## src/rtl/fpu_io_pkg.sv

```systemverilog
// Shared definitions for the FPU result serializer, the collector and benches.
package fpu_io_pkg;

    localparam int FRAME_BYTES = 4;
    localparam int FP_W        = 32;

    // Collector frame-tracking states.
    typedef enum logic [1:0] {
        IDLE,
        LEAD,
        COLLECT,
        DRAIN
    } frame_state_e;

endpackage

```

## src/rtl/result_frame_collector_if.sv

```systemverilog
// Byte-stream input and word/flag output bundle of the result frame collector.
interface result_frame_collector_if
    import fpu_io_pkg::*;
#(
    parameter int WORD_W = FP_W
);
    logic [7:0]        byte_in;
    logic              stream_en;
    logic              frame_tgl;
    logic [WORD_W-1:0] word_out;
    logic              word_valid;
    logic              word_ready;
    logic              frame_err;
    logic              overrun;
    logic              tgl_err;
    logic              clr_flags;

    // Collector side: consumes the stream, produces word and flags.
    modport master (
        input  byte_in, stream_en, frame_tgl, word_ready, clr_flags,
        output word_out, word_valid, frame_err, overrun, tgl_err
    );

    // Source/consumer side: drives the stream, takes word and flags.
    modport slave (
        output byte_in, stream_en, frame_tgl, word_ready, clr_flags,
        input  word_out, word_valid, frame_err, overrun, tgl_err
    );
endinterface

```

## src/rtl/frame_edge_detect.sv

```systemverilog
// Registers stream_en and the frame_tgl value seen at the last frame start;
// produces the stream_en falling strobe and the "toggle changed" indication.
module frame_edge_detect
    import fpu_io_pkg::*;
(
    input  logic clk,
    input  logic rst_n,
    input  logic stream_en,
    input  logic frame_tgl,
    input  logic frame_start,
    output logic se_fall,
    output logic tgl_chg
);
    logic stream_en_q, stream_en_d;
    logic prev_tgl_q,  prev_tgl_d;

    // Next values: stream_en is delayed one sample; prev_tgl only moves at a frame start.
    always_comb begin
        stream_en_d = stream_en;
        prev_tgl_d  = prev_tgl_q;
        if (frame_start) begin
            prev_tgl_d = frame_tgl;
        end
    end

    // State registers.
    always_ff @(posedge clk or negedge rst_n) begin
        if (!rst_n) begin
            stream_en_q <= 1'b0;
            prev_tgl_q  <= 1'b0;
        end else begin
            stream_en_q <= stream_en_d;
            prev_tgl_q  <= prev_tgl_d;
        end
    end

    assign se_fall = stream_en_q & ~stream_en;
    assign tgl_chg = frame_tgl ^ prev_tgl_q;

endmodule

```

## src/rtl/result_frame_collector.sv

```systemverilog
// Reassembles the serializer's LSB-first byte frames into words and hands
// them out over valid/ready, flagging truncated, dropped and untoggled frames.
module result_frame_collector
    import fpu_io_pkg::*;
#(
    parameter int WORD_BYTES = FRAME_BYTES,
    parameter int WORD_W     = 8 * WORD_BYTES
) (
    input  logic                     clk,
    input  logic                     rst_n,
    result_frame_collector_if.master bus
);
    localparam int CNT_W = $clog2(WORD_BYTES) + 1;
    localparam logic [CNT_W-1:0] LAST_IDX = CNT_W'(WORD_BYTES - 1);

    frame_state_e      state_q, state_d;
    logic [CNT_W-1:0]  cnt_q, cnt_d;
    logic [WORD_W-1:0] asm_q, asm_d;
    logic [WORD_W-1:0] word_q, word_d;
    logic              valid_q, valid_d;
    logic              ferr_q, ferr_d;
    logic              ovr_q, ovr_d;
    logic              tgl_err_q, tgl_err_d;
    logic              frame_start;
    logic              se_fall;
    logic              tgl_chg;

    frame_edge_detect u_edge (
        .clk         (clk),
        .rst_n       (rst_n),
        .stream_en   (bus.stream_en),
        .frame_tgl   (bus.frame_tgl),
        .frame_start (frame_start),
        .se_fall     (se_fall),
        .tgl_chg     (tgl_chg)
    );

    // Next-state, assembly and flag logic; set events are applied after clears so they win.
    always_comb begin
        state_d     = state_q;
        cnt_d       = cnt_q;
        asm_d       = asm_q;
        word_d      = word_q;
        valid_d     = valid_q;
        ferr_d      = 1'b0;
        ovr_d       = ovr_q;
        tgl_err_d   = tgl_err_q;
        frame_start = 1'b0;

        if (valid_q && bus.word_ready) begin
            valid_d = 1'b0;
        end
        if (bus.clr_flags) begin
            ovr_d     = 1'b0;
            tgl_err_d = 1'b0;
        end

        case (state_q)
            IDLE: begin
                if (bus.stream_en) begin
                    state_d     = LEAD;
                    frame_start = 1'b1;
                    if (!tgl_chg) begin
                        tgl_err_d = 1'b1;
                    end
                end
            end
            LEAD: begin
                if (se_fall) begin
                    ferr_d  = 1'b1;
                    state_d = IDLE;
                end else begin
                    asm_d[7:0] = bus.byte_in;
                    cnt_d      = CNT_W'(1);
                    state_d    = COLLECT;
                end
            end
            COLLECT: begin
                if (se_fall) begin
                    ferr_d  = 1'b1;
                    state_d = IDLE;
                end else begin
                    for (int i = 0; i < WORD_BYTES; i++) begin
                        if (cnt_q == CNT_W'(i)) begin
                            asm_d[8*i +: 8] = bus.byte_in;
                        end
                    end
                    cnt_d = cnt_q + 1'b1;
                    if (cnt_q == LAST_IDX) begin
                        state_d = DRAIN;
                        // Slot is free if empty or being consumed on this same edge.
                        if (!valid_q || bus.word_ready) begin
                            word_d  = asm_d;
                            valid_d = 1'b1;
                        end else begin
                            ovr_d = 1'b1;
                        end
                    end
                end
            end
            DRAIN: begin
                if (!bus.stream_en) begin
                    state_d = IDLE;
                end
            end
            default: state_d = IDLE;
        endcase
    end

    // State registers with asynchronous clear.
    always_ff @(posedge clk or negedge rst_n) begin
        if (!rst_n) begin
            state_q   <= IDLE;
            cnt_q     <= '0;
            asm_q     <= '0;
            word_q    <= '0;
            valid_q   <= 1'b0;
            ferr_q    <= 1'b0;
            ovr_q     <= 1'b0;
            tgl_err_q <= 1'b0;
        end else begin
            state_q   <= state_d;
            cnt_q     <= cnt_d;
            asm_q     <= asm_d;
            word_q    <= word_d;
            valid_q   <= valid_d;
            ferr_q    <= ferr_d;
            ovr_q     <= ovr_d;
            tgl_err_q <= tgl_err_d;
        end
    end

    assign bus.word_out   = word_q;
    assign bus.word_valid = valid_q;
    assign bus.frame_err  = ferr_q;
    assign bus.overrun    = ovr_q;
    assign bus.tgl_err    = tgl_err_q;

endmodule

```

## src/flat_wrapper.sv

```systemverilog
// flat-port wrapper written by rule: the top's interface ports become plain ports
module result_frame_collector_flat import fpu_io_pkg::*;
#(
    parameter int WORD_BYTES = FRAME_BYTES,
    parameter int WORD_W     = 8 * WORD_BYTES
)
  (clk, rst_n, bus_byte_in, bus_stream_en, bus_frame_tgl, bus_word_ready, bus_clr_flags, bus_word_out, bus_word_valid, bus_frame_err, bus_overrun, bus_tgl_err);
  result_frame_collector_if #(.WORD_W(WORD_W)) bus_i ();
  input  logic clk;
  input  logic rst_n;
  input wire logic [$bits(bus_i.byte_in)-1:0] bus_byte_in;
  input wire logic [$bits(bus_i.stream_en)-1:0] bus_stream_en;
  input wire logic [$bits(bus_i.frame_tgl)-1:0] bus_frame_tgl;
  input wire logic [$bits(bus_i.word_ready)-1:0] bus_word_ready;
  input wire logic [$bits(bus_i.clr_flags)-1:0] bus_clr_flags;
  output wire logic [$bits(bus_i.word_out)-1:0] bus_word_out;
  output wire logic [$bits(bus_i.word_valid)-1:0] bus_word_valid;
  output wire logic [$bits(bus_i.frame_err)-1:0] bus_frame_err;
  output wire logic [$bits(bus_i.overrun)-1:0] bus_overrun;
  output wire logic [$bits(bus_i.tgl_err)-1:0] bus_tgl_err;
  assign bus_i.byte_in = bus_byte_in;
  assign bus_i.stream_en = bus_stream_en;
  assign bus_i.frame_tgl = bus_frame_tgl;
  assign bus_i.word_ready = bus_word_ready;
  assign bus_i.clr_flags = bus_clr_flags;
  assign bus_word_out = bus_i.word_out;
  assign bus_word_valid = bus_i.word_valid;
  assign bus_frame_err = bus_i.frame_err;
  assign bus_overrun = bus_i.overrun;
  assign bus_tgl_err = bus_i.tgl_err;
  result_frame_collector #(.WORD_BYTES(WORD_BYTES), .WORD_W(WORD_W)) u_core (.clk(clk), .rst_n(rst_n), .bus(bus_i));
endmodule
```

## config.mk

```make
export PLATFORM = asap7
export DESIGN_NAME = result_frame_collector_flat
export DESIGN_NICKNAME = d
export VERILOG_FILES = /design/src/rtl/fpu_io_pkg.sv /design/src/rtl/result_frame_collector_if.sv /design/src/rtl/frame_edge_detect.sv /design/src/rtl/result_frame_collector.sv /design/src/flat_wrapper.sv
export SDC_FILE = /design/constraint.sdc
export NUM_CORES = 1
export LEC_CHECK = 0
export BUFFER_PORTS_ARGS = -buffer_cell BUFx2_ASAP7_75t_R
export CORE_UTILIZATION = 58
export CORNER = BC
export CTS_CLUSTER_SIZE = 8
export DETAILED_ROUTE_END_ITERATION = 6
export PLACE_DENSITY = 0.81
export SYNTH_ARGS = -nofsm -noshare
export SYNTH_HDL_FRONTEND = slang
export SYNTH_SLANG_ARGS = --single-unit
```

## constraint.sdc

```tcl
# times in ps, capacitances in fF
create_clock -name clk -period 260 [get_ports clk]
set_clock_uncertainty 5 [all_clocks]
set_input_delay 39 -clock clk [delete_from_list [all_inputs] [get_ports clk]]
set_output_delay 39 -clock clk [all_outputs]
set_load 1 [all_outputs]
```

---- After elaboration in Yosys (flattened, before gate mapping) ----
Cells that the tools add are included.
cells by class
  $add $sub $neg .......................... 1
  bitwise gates (word level) .............. 4
  div/mod/pow operators ................... 0
  $lt $le $gt $ge ......................... 0
  equal/unequal tests ..................... 11
  reductions and logical operators ........ 11
  mux-type cells .......................... 34
  shift-type cells ........................ 0
  multipliers ............................. 0
operators with widths
  operator             count
  $mux 8               6
  $mux 1               18
  $pmux 8 s2           1
  $mux 2               5
  $ne 2x2->1 const B   4
  $pmux 2 s4           1
  $eq 3x2->1 const B   2
  $mux 3               2
  $pmux 3 s2           1
  $reduce_and 3->1     2
  $eq 2x2->1 const B   2
  $reduce_and 4->1     1
  $add 3x1->3 const B  1
  $eq 3x1->1 const B   1
  $logic_not 3->1      1
  $ne 3x1->1 const B   1
  $eq 2x1->1 const B   1
  $logic_not 2->1      1
  $not 1->1            2
  $reduce_and 2->1     1
  $reduce_bool 2->1    1
  $reduce_or 2->1      1
  $and 1x1->1          1
  $logic_and 1x1->1    1
  other kinds (3)      3
storage, ports and cells
  RAM bits ................................ 0
  logic and storage cells ................. 72
  output and inout port bits .............. 36
  bits in latches ......................... 0
  ROM bits ................................ 0
  memories ................................ 0
  flip-flop bits (word level) ............. 75

---- Logic depth before layout (Yosys ltp) ----
Gate-level depths: netlist (run 1).
  word-level depth ........................ 6
  mapped depth ............................ 7

---- By module ----
A second synthesis (run 1) with hierarchy kept.
second synthesis, totals
  cells, all modules ...................... 343
  area total of the unflattened synthesis .. 50.738 um^2
by module, submodules not included
  module                  times used  area an instance (um^2)  sequential area each (um^2)  cells each
  result_frame_collector  1           49.499                   24.640                       336
  frame_edge_detect       1           1.239                    0.758                        7

---- Worst setup path before layout (run 1) ----
Ideal clock, no wire load.
  path kind ............................... flip-flop to flip-flop
  from .................................... register u_core.state_q[0]
  to ...................................... register u_core.word_q[16], in the netlist u_core.bus.word_out[16]
  arrival time ............................ 170.0 ps
  slack ................................... 70.0 ps
  data required time ...................... 240.1 ps
  cell stages (with the launch flop) ...... 7
  setup time .............................. 14.9 ps
  cells stage by stage .................... DFFASRHQNx1 > INVx1 > OR5x1 > BUFx6f > BUFx12f > OA21x2 > AOI21x1
between the ends
  cells in the longest elaborated chain, start to end .. 2
RTL lines
  what                        RTL line                       text
  start, declared             result_frame_collector.sv:16   frame_state_e state_q, state_d;
  start signal, assigned      result_frame_collector.sv:122  state_q <= state_d;
  $eq 2x2->1                  result_frame_collector.sv:58   case (state_q)
  $reduce_and 4->1 (no line)  n/a
  end signal, assigned        result_frame_collector.sv:125  word_q <= word_d;
  end, declared               result_frame_collector.sv:19   logic [WORD_W-1:0] word_q, word_d;
Every way passes these cells.
A chain may end at the register's enable or synchronous reset.

---- Worst setup path after layout (run 1) ----
  from .................................... register u_core.cnt_q[1]
  to ...................................... register u_core.asm_q[2]
between the ends
  cells in the longest elaborated chain, start to end .. 4
RTL lines
  what                    RTL line                       text
  start, declared         result_frame_collector.sv:17   logic [CNT_W-1:0] cnt_q, cnt_d;
  start signal, assigned  result_frame_collector.sv:123  cnt_q <= cnt_d;
  $logic_not 3->1         result_frame_collector.sv:84   if (cnt_q == CNT_W'(i)) begin
  $mux 8                  result_frame_collector.sv:84
  $mux 8                  result_frame_collector.sv:79   if (se_fall) begin
  $pmux 8 s2              result_frame_collector.sv:58
  end signal, assigned    result_frame_collector.sv:124  asm_q <= asm_d;
  end, declared           result_frame_collector.sv:18   logic [WORD_W-1:0] asm_q, asm_d;
Every way passes these cells. The select of a mux whose other input is x is not followed.

==> results of run 1 <==
timing repair:
action	in CTS	in global routing
setup buffers	0	0
hold buffers	1	5
setup endpoints to repair	0	0
endpoints found under the hold margin	1	5
how the worst max path moves through the flow:
stage | end | start | cells after the start
2_1_floorplan | u_core.bus.word_out[16] | u_core.state_q[0] | 6
3_3_place_gp | u_core.bus.word_out[8] | u_core.cnt_q[0] | 5
3_5_place_dp | u_core.asm_q[23] | u_core.cnt_q[2] | 4
4_1_cts | u_core.asm_q[17] | u_core.cnt_q[0] | 4
5_1_grt | u_core.asm_q[20] | u_core.cnt_q[2] | 4
6_report | u_core.asm_q[2] | u_core.cnt_q[1] | 5
flip-flops by register name, summed over array words and instances (netlist names), 2 cells and up:
register,flops
u_core.asm_q,24
u_core.bus.word_out,32
u_core.cnt_q,3
u_core.state_q,2
metrics by stage:
stage,area [sq um],total power [W]
finish,59.6,0.00198
global placement,57.4,0.00168
detailed placement,57.4,0.00169
global route,59.6,0.00205
floorplan,54.0,0.00156
CTS,59.3,0.00198
synth_stat cells, types with 2 or more instances:
cell	n
AOI21x1	39
AND3x1	28
BUFx2	11
DFFASRHQNx1	67
AO21x1	34
XOR2x2	2
AO21x2	3
AND4x1	10
BUFx3	5
OA21x2	41
NAND2x2	2
BUFx12f	2
AO22x1	2
NAND2x1	16
OR5x1	3
NOR2x1	5
BUFx6f	5
INVx1	50
OR3x1	4
AND2x2	9
OR2x2	3
BUFx4f	2
report_power, final:
| part | switching (W) | internal, W | leakage, nW |
|---|---|---|---|
| sequential | 0.000133 | 0.000641 | 8.12 |
| clock | 0.000141 | 0.000150 | 1.39 |
| combinational | 0.000453 | 0.000458 | 20.7 |
| total | 0.000727 | 0.00125 | 30.2 |
cell type report:
cell class              instances  area (sq um)
clock buffers                  14          1.60
clock inverters                 2         0.160
fillers                       463          26.1
inverters                      50          2.19
multi-input cells             206          20.8
flip-flops and latches         67          25.4
well taps                      68          1.98
tie cells                      67          2.93
repair buffers                 61          4.59
per-layer routing:
metal  wire length (microns)  up-vias
M4                        94       39
M7                         0        -
M1                         -     1323
M2                       358     1918
M6                         0        0
M5                        33        0
M3                       455      202
cells by family after synthesis:
kind of cell / Yosys count
AOI/OAI and AO/OA: 120
and+or+nand+nor: 83
buffers and inverters: 75
adders and majority gates: 1
other: 1
xor gates and xnor gates: 2
DFF: 67
==> results_dict.tcl, run 1 <==
set metrics [dict create \
    status "complete, no violations" \
    seq_area_frac_synth_pct 49.7 \
    slew_viol_final 0 \
    port_buffers 49 \
    final.setup.tns_ps 0 \
    clock_path_buffers 2 \
    place.gp.congestion 0.543 \
    vdd_ir_drop_max_mv 7.92 \
    yosys_register_bits 67 \
    overflow 0 \
    nNetsFinal 476 \
    path_cells "BUFx3 -> AND3x1 -> OR3x1 -> NAND2x2 -> AOI21x1" \
    start_util_pct 59.6 \
    core_sq_um 85.8 \
    synth_fa_ha_area_share_pct 0.257 \
    final_util_pct 69.6 \
    holdWs_ps 2.27 \
    pre_cts_slack_ps 39.7 \
    synth-simple-area-share_pct 15.5 \
    path_buf_inv 1 \
    synth_comb_area_leader "compound AO/OA/AOI/OAI gates" \
    area_delta_synth_final_pct 16.6 \
    netlist_instances 349 \
    worstReg2RegStart "u_core.cnt_q[1]" \
    dieArea_sq_um 130 \
    leakage_nw 30.2 \
    die_w_microns 11.4 \
    setup_viol 0 \
    grtUsagem4_pct 2.71 \
    critPathMaxFanout 23 \
    power_density_mw_per_mm2 33100 \
    start_kind "register" \
    avgSynthCellArea_sq_um 0.147 \
    cpPeakStageDelay_ps 51 \
    netlist_area_sq_um 51.1 \
    rsz0062_at_grt "no" \
    path_clk_slew_ps 24 \
    drv_cap 0 \
    drive_gt1_share_pct 30.0 \
    drt-pass1-iter-count 3 \
    grt_usage_pct 9.66 \
    grt.busiest_layer "M2" \
    yosysWarnings 1 \
    yosys.area.top_type_share_pct 49.7 \
    clockRootBuffer "BUFx2" \
    chipHeight_microns 11.4 \
    period_needed_ps 227 \
    use_m2_pct 23.5 \
    final_cells 535 \
    end_kind "register" \
    wl_microns 941 \
    clock_sinks 67 \
    grt_max_degree 33 \
    drc 0 \
    io-pin-count 50 \
    ys_types 28 \
    synth.area.top_cells "DFFASRHQNx1 (50%), AOI21x1 (8.9%), OA21x2 (8.2%)" \
    ctsHtreeMaxLevel 3 \
    synth_flop_cell "DFFASRHQNx1" \
    numCtsBuffers 9 \
    final.setup.worst_slack_ps 32.9 \
    tritoncts "built" \
    crit_slowest_cell "DFFASRHQNx1" \
    r2r_slack_ps 33 \
    crit_type "register to register" \
    min-delay-path-class "input port to async pin" \
    grt_use_m3_pct 18.0 \
    clk_latency_ps 45 \
    max_freq_mhz 4400 \
    period_share_pct 87.3 \
    cp_top_family "simple AND/OR/NAND/NOR gates" \
    route.vias.total 3482 \
    synth_xor_area_share_pct 0.627 \
    reg2reg_to "u_core.asm_q[2]" \
    num_rows 34 \
    ant_nets 0 \
    routed_via_density 6.51 \
    tightest_slew_ps 126 \
    dp_hpwl_microns 689 \
    post_cts_resized 0 \
    synth_compound_area_share_pct 24.2 \
    final_cell_mix "DFFASRHQNx1 (67), TIEHIx1 (67), BUFx2 (65)" \
    ff2ff_path_depth 5 \
    grt_pass1_vias 3225 \
    dpl.cell_count 513 \
    grt_first_pass_wirelength_microns 1570 \
    synth_top_area_cell "DFFASRHQNx1" \
    cp.arrival_ps 254 \
    hold_viol_final 0 \
    drt_iter0_drc 97 \
    wl_per_cell_microns 1.76 \
    cp.required_ps 287 \
    async_flop_share_pct 100 \
    antenna_cells 0 \
    slew_headroom_pct 60.5 \
]
Note: power is estimated with default switching activity, not from simulation.
==> inputs of run 2 (changes only) <==
--- a/config.mk
+++ b/config.mk
@@ -6,11 +6,13 @@
 export NUM_CORES = 1
 export LEC_CHECK = 0
 export BUFFER_PORTS_ARGS = -buffer_cell BUFx2_ASAP7_75t_R
+export CORE_ASPECT_RATIO = 0.5
 export CORE_UTILIZATION = 58
 export CORNER = BC
 export CTS_CLUSTER_SIZE = 8
 export DETAILED_ROUTE_END_ITERATION = 6
 export PLACE_DENSITY = 0.81
+export SLEW_MARGIN = 25
 export SYNTH_ARGS = -nofsm -noshare
 export SYNTH_HDL_FRONTEND = slang
 export SYNTH_SLANG_ARGS = --single-unit
==> results_dict.tcl, run 2 (synthesis results as in run 1) <==
set metrics [dict create \
    leakage_nw 29.7 \
    slew_headroom_pct 62.1 \
    power_density_mw_per_mm2 33000 \
    place.gp.congestion 0.588 \
    overflow 0 \
    routed-wl-m3_microns 444 \
    drv_cap 0 \
    clk_latency_ps 46 \
    chipHeight_microns 8.64 \
    drt-pass1-iter-count 4 \
    period_needed_ps 226 \
    period_share_pct 86.8 \
    core_sq_um 85.7 \
    grt_usage_pct 9.48 \
    grt_pass1_vias 3241 \
    grt_first_pass_wirelength_microns 1590 \
    cp.required_ps 287 \
    critPathMaxFanout 16 \
    path_cells "BUFx3 -> OR5x1 -> NAND2x1 -> OA21x2" \
    ctsHtreeMaxLevel 3 \
    port_buffers 49 \
    fillers 456 \
    drive_gt1_share_pct 29.1 \
    cp.arrival_ps 253 \
    area_delta_synth_final_pct 14.0 \
    post_cts_resized 0 \
    start_util_pct 59.7 \
    max_freq_mhz 4430 \
    cts_hold_buf 1 \
    dieArea_sq_um 132 \
    die_w_microns 15.3 \
    setup_viol 0 \
    final.setup.worst_slack_ps 34.4 \
    dp_hpwl_microns 724 \
    grt_max_degree 36 \
    total_power_w 0.00193 \
    wl_m4_microns 141 \
    final_cells 509 \
    pre_cts_slack_ps 40.8 \
    clock_path_buffers 2 \
    antenna_cells 0 \
    post-cts-setup-buffers 0 \
    min-delay-path-class "input port to register" \
    start_kind "register" \
    ant_nets 0 \
    crit_slowest_cell "OR5x1" \
    top_layer "M5" \
    routedLengthm2_microns 359 \
    vdd_ir_drop_max_mv 6.29 \
    final_util_pct 68.0 \
    drt_iter0_drc 45 \
    cpPeakStageDelay_ps 72 \
    largest_register_ffs 32 \
    io-pin-count 50 \
    hold_viol_final 0 \
    wl_per_cell_microns 1.91 \
    clock_sinks 67 \
    status "complete, no violations" \
    slew_viol_final 0 \
    nNetsFinal 472 \
    tritoncts "built" \
    numCtsBuffers 9 \
    final.setup.tns_ps 0 \
    routed_via_density 6.92 \
    rsz0062_at_grt "no" \
    crit_type "register to register" \
    multiInputGateArea_sq_um 20.8 \
    wl_microns 971 \
    num_rows 24 \
    drc 0 \
    route.vias.total 3522 \
    dpl.cell_count 494 \
    end_kind "register" \
    path_clk_slew_ps 15 \
    clockRootBuffer "BUFx4" \
    final_cell_mix "DFFASRHQNx1 (67), TIEHIx1 (67), BUFx2 (55)" \
    seq_area_sq_um 25.4 \
    tightest_slew_ps 121 \
]
-- run 2: layout make-up --
| cell class | count | share of cell area, % |
|---|---|---|
| inverter | 50 | 3.75 |
| tap | 48 | 2.40 |
| tie | 67 | 5.03 |
| multi-input combinational | 206 | 35.7 |
| sequential | 67 | 43.6 |
| clock buffer | 14 | 2.20 |
| timing repair buffer | 57 | 7.40 |
-- run 2: worst paths after layout --
| path | start | cells past startpoint | endpoint | slack [ps] |
|---|---|---|---|---|
| min in group asynchronous | rst_n | 1 | u_core.bus.word_out[15] | 4 |
| worst min-delay path | bus_frame_tgl | 2 | u_core.u_edge.prev_tgl_q | 3 |
| worst min register to register | u_core.asm_q[7] | 1 | u_core.asm_q[7] | 34 |
| max in group asynchronous | rst_n | 2 | u_core.bus.word_out[21] | 178 |
| worst max register to register | u_core.cnt_q[1] | 4 | u_core.asm_q[18] | 34 |
| worst max-delay path | u_core.cnt_q[1] | 4 | u_core.asm_q[18] | 34 |
-- run 2: critical path: cells and delay by family (launching register included) --
| family | cells | cell delay (ps) |
|---|---|---|
| compound gates | 1 | 18 |
| simple gates | 2 | 92 |
| buf+inv | 1 | 29 |
| flops | 1 | 64 |
-- run 2: power by group --
group	switching, W	total (W)	internal [W]
sequential	0.000135	0.000779	0.000644
clock	0.000124	0.000231	0.000107
combinational	0.000455	0.000915	0.000460
-- run 2: layer usage --
layer | up-vias | track usage [%]
M2 | 1901 | 23.8
M3 | 271 | 16.6
M5 | 0 | 2.19
M7 | - | 0
M4 | 37 | 4.28
M1 | 1313 | -
M6 | 0 | 0
-- run 2: per-stage QoR --
step / instance area, sq um / hold slack [ps]
floorplan: 54.0 / 17.1
global route: 58.3 / 0.866
finish: 58.3 / 2.79
CTS: 58.3 / 2.58
global placement: 56.9 / 34.1
detailed placement: 56.9 / 34.4
==> inputs of run 3 (changes only) <==
--- a/config.mk
+++ b/config.mk
@@ -5,13 +5,14 @@
 export SDC_FILE = /design/constraint.sdc
 export NUM_CORES = 1
 export LEC_CHECK = 0
+export ABC_AREA = 1
 export BUFFER_PORTS_ARGS = -buffer_cell BUFx2_ASAP7_75t_R
 export CORE_ASPECT_RATIO = 0.5
-export CORE_UTILIZATION = 58
+export CORE_UTILIZATION = 45
 export CORNER = BC
 export CTS_CLUSTER_SIZE = 8
 export DETAILED_ROUTE_END_ITERATION = 6
-export PLACE_DENSITY = 0.81
+export PLACE_DENSITY = 0.65
 export SLEW_MARGIN = 25
 export SYNTH_ARGS = -nofsm -noshare
 export SYNTH_HDL_FRONTEND = slang
==> results_dict.tcl, run 3 <==
set metrics [dict create \
    status "complete, no violations" \
    clockRootBuffer "BUFx4" \
    period_needed_ps 236 \
    slew_viol_final 0 \
    cp.arrival_ps 272 \
    clk_latency_ps 47 \
    ctsHtreeMaxLevel 3 \
    crit_type "register to register" \
    hold_viol_final 0 \
    nNetsFinal 641 \
    period_share_pct 90.6 \
    seq_area_sq_um 28.4 \
    grt_max_degree 60 \
    wl_per_cell_microns 1.82 \
    yosys_register_bits 75 \
    min-delay-path-class "input port to register" \
    synthTopCellsByCount "INVx1 (83), DFFASRHQNx1 (75), OAI21x1 (72), NOR2x1 (66), AOI21x1 (44)" \
    drc 0 \
    multiInputGateArea_sq_um 34.0 \
    final_cell_mix "INVx1 (83), DFFASRHQNx1 (75), TIEHIx1 (75)" \
    post_cts_resized 0 \
    synth_flop_cell "DFFASRHQNx1" \
    start_kind "register" \
    rsz0062_at_grt "no" \
    chipHeight_microns 10.7 \
    yosysWarnings 1 \
    clock_path_buffers 2 \
    final.setup.tns_ps 0 \
    grt_first_pass_wirelength_microns 2090 \
    area_delta_synth_final_pct 14.4 \
    tritoncts "built" \
    antenna_cells 0 \
    synthMostInstantiatedCell "INVx1" \
    cpPeakStageDelay_ps 62 \
    cp.required_ps 297 \
    place.gp.congestion 0.551 \
    port_buffers 49 \
    path_cells "INVx2 -> NOR2x2 -> NAND2x1 -> NOR2x2 -> BUFx3 -> AOI21x1 -> NOR2x2" \
    synth_top_area_cell "DFFASRHQNx1" \
    wl_m4_microns 91 \
    critical_path.most_common_cell "NOR2x2" \
    drt-pass1-iter-count 2 \
    route.vias.total 4494 \
    drive_gt1_share_pct 20.6 \
    dieArea_sq_um 209 \
    slew_headroom_pct 61.4 \
    clock_sinks 75 \
    end_kind "register" \
    netlist_instances 501 \
    routed-wl-m3_microns 567 \
    async_flop_share_pct 100 \
    io-pin-count 50 \
    overflow 0 \
    avgSynthCellArea_sq_um 0.137 \
    dp_hpwl_microns 912 \
    wl_microns 1260 \
    die_w_microns 19.5 \
    fillers 875 \
    grt_usage_pct 7.82 \
    vdd_ir_drop_max_mv 8.28 \
    synth.area.top_cells "DFFASRHQNx1 (41%), OAI21x1 (12%), NOR2x1 (8.4%)" \
    leakage_nw 35.7 \
    core_sq_um 151 \
    netlist_area_sq_um 68.7 \
    max_freq_mhz 4250 \
    start_util_pct 45.6 \
    yosys.area.top_type_share_pct 41.4 \
    setup_viol 0 \
    drt_iter0_drc 57 \
    path_buf_inv 2 \
    ys_types 26 \
    drv_cap 0 \
    num_rows 32 \
    critPathMaxFanout 20 \
    path_clk_slew_ps 18 \
    tightest_slew_ps 123 \
    grt_pass1_vias 4215 \
    routedLengthm2_microns 572 \
    numCtsBuffers 9 \
    seq_area_frac_synth_pct 41.4 \
    layout_commonest_cell "INVx1" \
    ant_nets 0 \
    routed_via_density 6.47 \
    power_density_mw_per_mm2 37200 \
    cp_top_family "simple AND/OR/NAND/NOR gates" \
    crit_slowest_cell "DFFASRHQNx1" \
    total_power_w 0.00293 \
]
run 3: cell count changes after synthesis, moves of 5 or more:
cell / before / now
AND2x2: 9 / 0
OAI21x1: 0 / 72
NOR2x1: 5 / 66
OA21x2: 41 / 3
NAND3x1: 1 / 10
AND3x1: 28 / 2
BUFx2: 11 / 16
INVx1: 50 / 83
AND4x1: 10 / 0
NAND2x1: 16 / 41
DFFASRHQNx1: 67 / 75
AOI21x1: 39 / 44
AO21x1: 34 / 28
NOR2x2: 0 / 34
run 3: final timing paths:
check	from	to	slack [ps]	cells after the start
max	u_core.state_q[0]	u_core.bus.word_out[3]	24	7
min	bus_stream_en	u_core.u_edge.stream_en_q	2	2
max reg2reg	u_core.state_q[0]	u_core.bus.word_out[3]	24	7
min reg2reg	u_core.bus.tgl_err	u_core.bus.tgl_err	35	1
max in group asynchronous	rst_n	u_core.bus.word_out[26]	174	3
min in group asynchronous	rst_n	u_core.bus.word_out[15]	2	2
run 3: report_power, final:
group	switching [W]	internal (W)	leakage (nW)	total (W)
logic	0.00110	0.000656	25.6	0.00176
registers	0.000135	0.000720	8.63	0.000855
clock network	0.000156	0.000158	1.46	0.000314
run 3: per-layer routing:
metal  share of wire (%)  GRT usage, %
M2                    45          19.5
M3                    45          14.6
M4                   7.2          2.48
M5                   2.5          1.65
M6                     0             0
M7                     0             0
run 3: cell families after synthesis:
group | Yosys count | share of synthesized area [%]
compound gates | 150 | 24.4
xor+xnor | 3 | 0.700
buf+inv | 113 | 9.04
flops | 75 | 41.4
other cells | 1 | 0.0636
simple gates | 159 | 24.5
run 3: final cells by class:
cell class	instances	share of cell area, %
multi-input cells	312	43.3
flip-flops and latches	75	36.2
repair buffers	68	6.88
inverters	86	4.84
tie cells	75	4.17
well taps	64	2.37
clock buffers	12	1.98
clock inverters	3	0.297
run 3: repair_timing:
action | CTS | global route
setup buffers | 0 | 0
hold buffers | 4 | 0
endpoints found under the hold margin | 20 | 0
run 3: through the flow:
| step | std cells | worst slack (ps) | hold slack [ps] | util [%] | cell area, sq um |
|---|---|---|---|---|---|
| global placement | 676 | 40.5 | 33.8 | 50.8 | 76.5 |
| CTS | 695 | 32.2 | 0.501 | 52.2 | 78.6 |
| detailed placement | 676 | 35.4 | 33.3 | 50.8 | 76.5 |
| floorplan | 575 | 66.3 | 17.1 | - | 72.0 |
| global route | 695 | 19.7 | 0.378 | 52.2 | 78.6 |
| finish | 695 | 24.4 | 1.98 | 52.2 | 78.6 |
